<file path="config.mk">
export PLATFORM = asap7
export DESIGN_NAME = attn_value_mult
export DESIGN_NICKNAME = d
export VERILOG_FILES = /design/src/rtl/attn_value_mult.sv
export SDC_FILE = /design/constraint.sdc
export NUM_CORES = 2
export LEC_CHECK = 0
export ABC_AREA = 1
export BUFFER_PORTS_ARGS = -buffer_cell BUFx2_ASAP7_75t_R
export CAP_MARGIN = 20
export CORE_ASPECT_RATIO = 1.4
export CORE_MARGIN = 1.2
export CORE_UTILIZATION = 35
export CORNER = TC
export DETAILED_ROUTE_END_ITERATION = 8
export SETUP_SLACK_MARGIN = 2.0
export SLEW_MARGIN = 20
export SYNTH_ARGS = -nofsm -noshare
export SYNTH_HDL_FRONTEND = slang
export SYNTH_SLANG_ARGS = --single-unit
</file>
<file path="constraint.sdc">
# times in ps, capacitances in fF
create_clock -name clk -period 3280 [get_ports clk]
set_input_delay 656 -clock clk [delete_from_list [all_inputs] [get_ports clk]]
set_output_delay 656 -clock clk [all_outputs]
set_load 10 [all_outputs]
</file>
<file path="src/rtl/attn_value_mult.sv">
// Attention output stage: O = A x V for 4x4 FP16 matrices.
// Loads V then A, then streams 16 results through a mult / add-tree / output pipeline.
module attn_value_mult #(
  parameter int sig_width       = 10,
  parameter int exp_width       = 5,
  parameter int ieee_compliance = 0
) (
  input  logic                         clk,
  input  logic                         rst,
  input  logic                         V_valid,
  input  logic [sig_width+exp_width:0] V,
  input  logic                         A_valid,
  input  logic [sig_width+exp_width:0] A,
  output logic                         Out_valid,
  output logic [sig_width+exp_width:0] Out
);
  localparam int W    = sig_width + exp_width + 1;
  localparam int Bias = (1 << (exp_width - 1)) - 1;
  localparam int EMax = (1 << exp_width) - 1;

  typedef enum logic [2:0] {StIdle, StLoadV, StWaitA, StLoadA, StCalc, StOutput} state_e;

  function automatic logic [W-1:0] f_inf(input logic s);
    f_inf = {s, {exp_width{1'b1}}, {sig_width{1'b0}}};
  endfunction

  function automatic logic [W-1:0] f_invalid(input logic s);
    if (ieee_compliance != 0) f_invalid = {1'b0, {exp_width{1'b1}}, 1'b1, {(sig_width-1){1'b0}}};
    else                      f_invalid = f_inf(s);
  endfunction

  // Subnormals flush to zero on input and output; exponent all-ones is infinity.
  function automatic logic [W-1:0] fp_mul(input logic [W-1:0] a, input logic [W-1:0] b);
    logic                     s, za, zb, ia, ib, inc;
    int                       ea, eb, e;
    logic [2*sig_width+1:0]   p;
    logic [sig_width+1:0]     mr;
    s  = a[W-1] ^ b[W-1];
    ea = int'(a[W-2:sig_width]);
    eb = int'(b[W-2:sig_width]);
    za = (ea == 0);
    zb = (eb == 0);
    ia = (ea == EMax);
    ib = (eb == EMax);
    if ((ia && zb) || (ib && za)) fp_mul = f_invalid(s);
    else if (ia || ib)            fp_mul = f_inf(s);
    else if (za || zb)            fp_mul = {s, {(W-1){1'b0}}};
    else begin
      p = {1'b1, a[sig_width-1:0]} * {1'b1, b[sig_width-1:0]};
      e = ea + eb - Bias;
      if (p[2*sig_width+1]) e = e + 1;
      else                  p = p << 1;
      inc = p[sig_width] & ((|p[sig_width-1:0]) | p[sig_width+1]);
      mr  = {1'b0, p[2*sig_width+1:sig_width+1]} + (sig_width+2)'(inc);
      if (mr[sig_width+1]) begin
        e  = e + 1;
        mr = mr >> 1;
      end
      if (e >= EMax)  fp_mul = f_inf(s);
      else if (e <= 0) fp_mul = {s, {(W-1){1'b0}}};
      else             fp_mul = {s, e[exp_width-1:0], mr[sig_width-1:0]};
    end
  endfunction

  function automatic logic [W-1:0] fp_add(input logic [W-1:0] a, input logic [W-1:0] b);
    logic [W-1:0]         x, y;
    logic                 za, zb, ia, ib, st, inc;
    int                   ex, ey, d, e;
    logic [sig_width+3:0] mx, my, msk;
    logic [sig_width+4:0] sm;
    logic [sig_width+1:0] mr;
    za = (a[W-2:sig_width] == '0);
    zb = (b[W-2:sig_width] == '0);
    ia = (a[W-2:sig_width] == '1);
    ib = (b[W-2:sig_width] == '1);
    fp_add = '0;
    if (ia && ib && (a[W-1] != b[W-1])) fp_add = f_invalid(1'b0);
    else if (ia)       fp_add = f_inf(a[W-1]);
    else if (ib)       fp_add = f_inf(b[W-1]);
    else if (za && zb) fp_add = {a[W-1] & b[W-1], {(W-1){1'b0}}};
    else if (za)       fp_add = b;
    else if (zb)       fp_add = a;
    else begin
      if (a[W-2:0] < b[W-2:0]) begin x = b; y = a; end
      else                     begin x = a; y = b; end
      ex = int'(x[W-2:sig_width]);
      ey = int'(y[W-2:sig_width]);
      d  = ex - ey;
      mx = {1'b1, x[sig_width-1:0], 3'b000};
      my = {1'b1, y[sig_width-1:0], 3'b000};
      // Three extra bits (guard, round, sticky) keep RNE exact through alignment.
      if (d >= sig_width + 4) my = (sig_width+4)'(1);
      else begin
        msk   = ((sig_width+4)'(1) << d) - (sig_width+4)'(1);
        st    = |(my & msk);
        my    = my >> d;
        my[0] = my[0] | st;
      end
      if (x[W-1] == y[W-1]) sm = {1'b0, mx} + {1'b0, my};
      else                  sm = {1'b0, mx} - {1'b0, my};
      e = ex;
      if (sm == '0) fp_add = '0;
      else begin
        if (sm[sig_width+4]) begin
          sm = {1'b0, sm[sig_width+4:2], sm[1] | sm[0]};
          e  = e + 1;
        end else begin
          for (int k = 0; k < sig_width + 3; k++) begin
            if (!sm[sig_width+3]) begin
              sm = sm << 1;
              e  = e - 1;
            end
          end
        end
        inc = sm[2] & ((|sm[1:0]) | sm[3]);
        mr  = {1'b0, sm[sig_width+3:3]} + (sig_width+2)'(inc);
        if (mr[sig_width+1]) begin
          e  = e + 1;
          mr = mr >> 1;
        end
        if (e >= EMax)   fp_add = f_inf(x[W-1]);
        else if (e <= 0) fp_add = {x[W-1], {(W-1){1'b0}}};
        else             fp_add = {x[W-1], e[exp_width-1:0], mr[sig_width-1:0]};
      end
    end
  endfunction

  state_e         r_state, w_state_nxt;
  logic [3:0]     r_cnt;
  logic [W-1:0]   r_v [16];
  logic [W-1:0]   r_a [16];
  logic [W-1:0]   r_prod [4];
  logic           r_p_vld, r_s_vld, r_out_vld;
  logic [W-1:0]   r_sum, r_out;
  logic           w_issue;
  logic [3:0]     w_idx;
  logic [W-1:0]   w_prod [4];

  always_comb begin
    w_state_nxt = r_state;
    case (r_state)
      StIdle:   if (V_valid) w_state_nxt = StLoadV;
      StLoadV:  if (V_valid && r_cnt == 4'hF) w_state_nxt = StWaitA;
      StWaitA: begin
        if (V_valid)      w_state_nxt = StLoadV;
        else if (A_valid) w_state_nxt = StLoadA;
      end
      StLoadA:  if (A_valid && r_cnt == 4'hF) w_state_nxt = StCalc;
      StCalc:   w_state_nxt = StOutput;
      StOutput: if (r_cnt == 4'hF) w_state_nxt = StWaitA;
      default:  w_state_nxt = StIdle;
    endcase
  end

  always_ff @(posedge clk or posedge rst) begin
    if (rst) begin
      r_state <= StIdle;
      r_cnt   <= '0;
      for (int n = 0; n < 16; n++) begin
        r_v[n] <= '0;
        r_a[n] <= '0;
      end
    end else begin
      r_state <= w_state_nxt;
      case (r_state)
        StIdle: if (V_valid) begin
          r_v[0] <= V;
          r_cnt  <= 4'd1;
        end
        StLoadV: if (V_valid) begin
          r_v[r_cnt] <= V;
          r_cnt      <= r_cnt + 4'd1;
        end
        StWaitA: begin
          if (V_valid) begin
            r_v[0] <= V;
            r_cnt  <= 4'd1;
          end else if (A_valid) begin
            r_a[0] <= A;
            r_cnt  <= 4'd1;
          end
        end
        StLoadA: if (A_valid) begin
          r_a[r_cnt] <= A;
          r_cnt      <= r_cnt + 4'd1;
        end
        StOutput: r_cnt <= r_cnt + 4'd1;
        default: ;
      endcase
    end
  end

  // CALC issues element 0; OUTPUT cycles 0..14 issue elements 1..15.
  assign w_issue = (r_state == StCalc) || (r_state == StOutput && r_cnt != 4'hF);
  assign w_idx   = (r_state == StCalc) ? 4'd0 : r_cnt + 4'd1;

  for (genvar gk = 0; gk < 4; gk++) begin : g_mul
    assign w_prod[gk] = fp_mul(r_a[{w_idx[3:2], 2'(gk)}], r_v[{2'(gk), w_idx[1:0]}]);
  end

  always_ff @(posedge clk or posedge rst) begin
    if (rst) begin
      for (int n = 0; n < 4; n++) r_prod[n] <= '0;
      r_p_vld   <= 1'b0;
      r_sum     <= '0;
      r_s_vld   <= 1'b0;
      r_out     <= '0;
      r_out_vld <= 1'b0;
    end else begin
      for (int n = 0; n < 4; n++) r_prod[n] <= w_prod[n];
      r_p_vld   <= w_issue;
      r_sum     <= fp_add(fp_add(r_prod[0], r_prod[1]), fp_add(r_prod[2], r_prod[3]));
      r_s_vld   <= r_p_vld;
      r_out     <= r_s_vld ? r_sum : '0;
      r_out_vld <= r_s_vld;
    end
  end

  assign Out_valid = r_out_vld;
  assign Out       = r_out;
endmodule

</file>
==> reports/metrics.cfg <==
[setup_path]
r2r.worst_path.cells = 103
end_kind = flop
cp-endpoint = r_sum[5]
critPathMaxFanout = 37
cp_slowest_cell = DFFASRHQNx1
rrSetupSlack_ps = 139
rr_endpoint = r_sum[5]
worstPathRequired_ps = 3349
cpPeakStageDelay_ps = 87
crit-reg2reg-launch = r_prod[58]
arrival_ps = 3210
startpoint = r_prod[58]
start_kind = flop
worstSetupPathType = flop to flop

[timing]
finClkSkew_ps = 14.0
fmax_mhz = 318
finalHoldViolations = 0
setup_ws_ps = 139
fin_crit_sh = 0.957
fin_hold_ws_ps = 52.3
period_needed_ps = 3141
rsz0062_at_grt = no
slew_headroom = 0.144
worst_slew_pin_slew_ps = 274
setup_viol = 0
maxSlewViolCount = 0
fin_tns_setup_ps = 0

[logic_synthesis]
synthSimpleGateAreaFrac = 0.306
yosys.area.top_type = DFFASRHQNx1
ys_seq_area_frac = 0.215
syn_avg_cell_area_sq_um = 0.115
post_synth_inst_count = 9487
synthArstFlopShare = 1.00
synthAdderAreaFrac = 0.0627
ys_ff_latch = 618
yosysTopAreaCellShare = 0.215
synth_area_sq_um = 1090
yosysWarnings = 1
synthFlopType = DFFASRHQNx1
synth_compound_area_frac = 0.254
synth_comb_area_leader = simple AND/OR/NAND/NOR gates
synth-xor-area-share = 0.0716
yosysUniqueCellTypes = 62
netlist_top_cells_area = DFFASRHQNx1, NAND2x1, NOR2x1

[flow_run]
max_cap_viol_count = 0

[cts]
clk_latency_ps = 96
cts_buffers = 37
cts_hold_buf = 0
cts_buffer_depth = 3
cts.sinks = 618
h-tree-depth = 2
root_buffer = BUFx16f
clkSlewWorstSetupHoldPaths_ps = 15
tritoncts = done

[global_routing]
grt_max_degree = 121
first_global_vias = 73200
grt_pass1_wl_um = 40200
grt_overflow_total = 0
grt.total_usage = 0.0917

[worst_hold_path]
hold_depth = 1
hp-class = flop to flop

[floorplanning]
core_area_sq_um = 3110
start_util = 0.351
row_count = 244
pin_count = 53
fp.dieW_um = 49.6
dieArea_sq_um = 3390
die_h_um = 68.5

[detailed_routing]
drt_pass1_iterations = 4
viasPerCell = 7.47
m2Wirelength_um = 8640
drc = 0
wl_m3_um = 15300
dr_total_vias = 78500
wirelength_um = 26300
ant_nets = 0
wl_per_cell_um = 2.50
drt_iter0_drc = 1425
wl_m4_um = 1600

[final_layout]
area_delta_synth_final_pct = 3.90
fillerInstances = 15100
antenna_cells = 0
nets = 10300
layout-drive-gt1-share = 0.189
fin_util = 0.365

[placed_design]
place_congestion = 0.610
io_buffers = 52
dp_slack_ps = -32.7
hpwl_um = 21100

[status]
status = finished, final reports clean

cells in the mapped netlist (all sizes together) (2+ instances only):
cell / n
AND2: 559
AND3: 267
AND4: 23
AND5: 17
AO21: 1001
AO22: 19
AO221: 25
AO31: 2
AO32: 18
AOI21: 520
AOI211: 20
AOI22: 26
AOI221: 5
BUF: 399
DFFASRHQN: 618
FA: 332
INV: 1457
MAJ: 5
NAND2: 1202
NAND3: 149
NOR2: 1160
NOR3: 51
OA21: 350
OA211: 56
OA22: 12
OAI21: 563
OAI22: 18
OR2: 21
OR3: 72
OR4: 24
OR5: 8
XNOR2: 74
XOR2: 413
per-layer routing:
metal | up-vias | part of all wire | GRT usage
M7 | - | 0.00030 | 0.000257
M2 | 45100 | 0.33 | 0.185
M4 | 308 | 0.061 | 0.00832
M1 | 29700 | - | -
M3 | 3407 | 0.58 | 0.225
M5 | 2 | 0.029 | 0.0182
M6 | 2 | 0 | 0
metrics by stage:
step	std cells	instance area, sq um
2_1_floorplan	10100	1120
3_3_place_gp	10400	1110
3_5_place_dp	10400	1110
4_1_cts	10500	1130
5_1_grt	10500	1130
6_report	10500	1130
cells by family (layout without fill, tap and decap cells):
group	count (synthesis)	count (layout)
compound gates	2635	2636
fa+ha+maj	337	337
xor+xnor	487	487
simple gates	3553	3553
flops	618	618
other cells	1	618
buf+inv	1856	1656
flip-flops by register name, summed over array words and instances, names as in the netlist:
signal,count
r_sum,16
r_prod,64
r_v,256
r_p_vld,1
Out_valid,1
r_a,256
r_cnt,4
r_s_vld,1
r_state,3
Out,16
final cells by class:
class / count / area (sq um) / area share
timing repair buffer: 137 / 11.9 / 0.0105
clock inverter: 11 / 1.30 / 0.00114
clock buffer: 51 / 17.7 / 0.0156
inverter: 1457 / 65.3 / 0.0576
tap: 611 / 17.8 / 0.0157
sequential: 618 / 234 / 0.207
tie: 618 / 27.0 / 0.0238
multi-input combinational: 7013 / 758 / 0.669
worst max-delay path, delay by kind of cell, from the launching register on:
family	cells	cell delay [ps]
compound gates	24	671
xor+xnor	3	156
fa+ha+maj	1	57
buf+inv	18	425
flops	1	87
simple gates	57	1667
worst min path at each step:
stage	slack [ps]	start	endpoint
after global routing	54	r_sum[10]	Out[10]
after floorplan	47	r_p_vld	r_s_vld
after detailed placement	53	r_sum[13]	Out[13]
after CTS	52	r_sum[9]	Out[9]
final	52	r_sum[10]	Out[10]
after global placement	54	r_sum[11]	Out[11]
cell usage in the layout, fill, tap and decap left out, types with 350 or more instances in the layout:
| cell type | count |
|---|---|
| TIEHIx1 | 618 |
| OAI21x1 | 564 |
| OA21x2 | 350 |
| NAND2x1 | 1141 |
| AND2x2 | 555 |
| DFFASRHQNx1 | 618 |
| INVx1 | 1390 |
| NOR2x1 | 1124 |
| XOR2x2 | 411 |
| AOI21x1 | 520 |
| AO21x1 | 995 |
timing repair:
item | in CTS | in global routing
pin swaps | 2 | 7
gates resized for setup | 0 | 4
setup endpoints to repair | 15 | 15
gates cloned | 1 | 0
setup buffers | 8 | 29
Power is left out: the tool's default activity adds up to more than one toggle a clock period on the data nets, which glitch-free logic cannot reach.
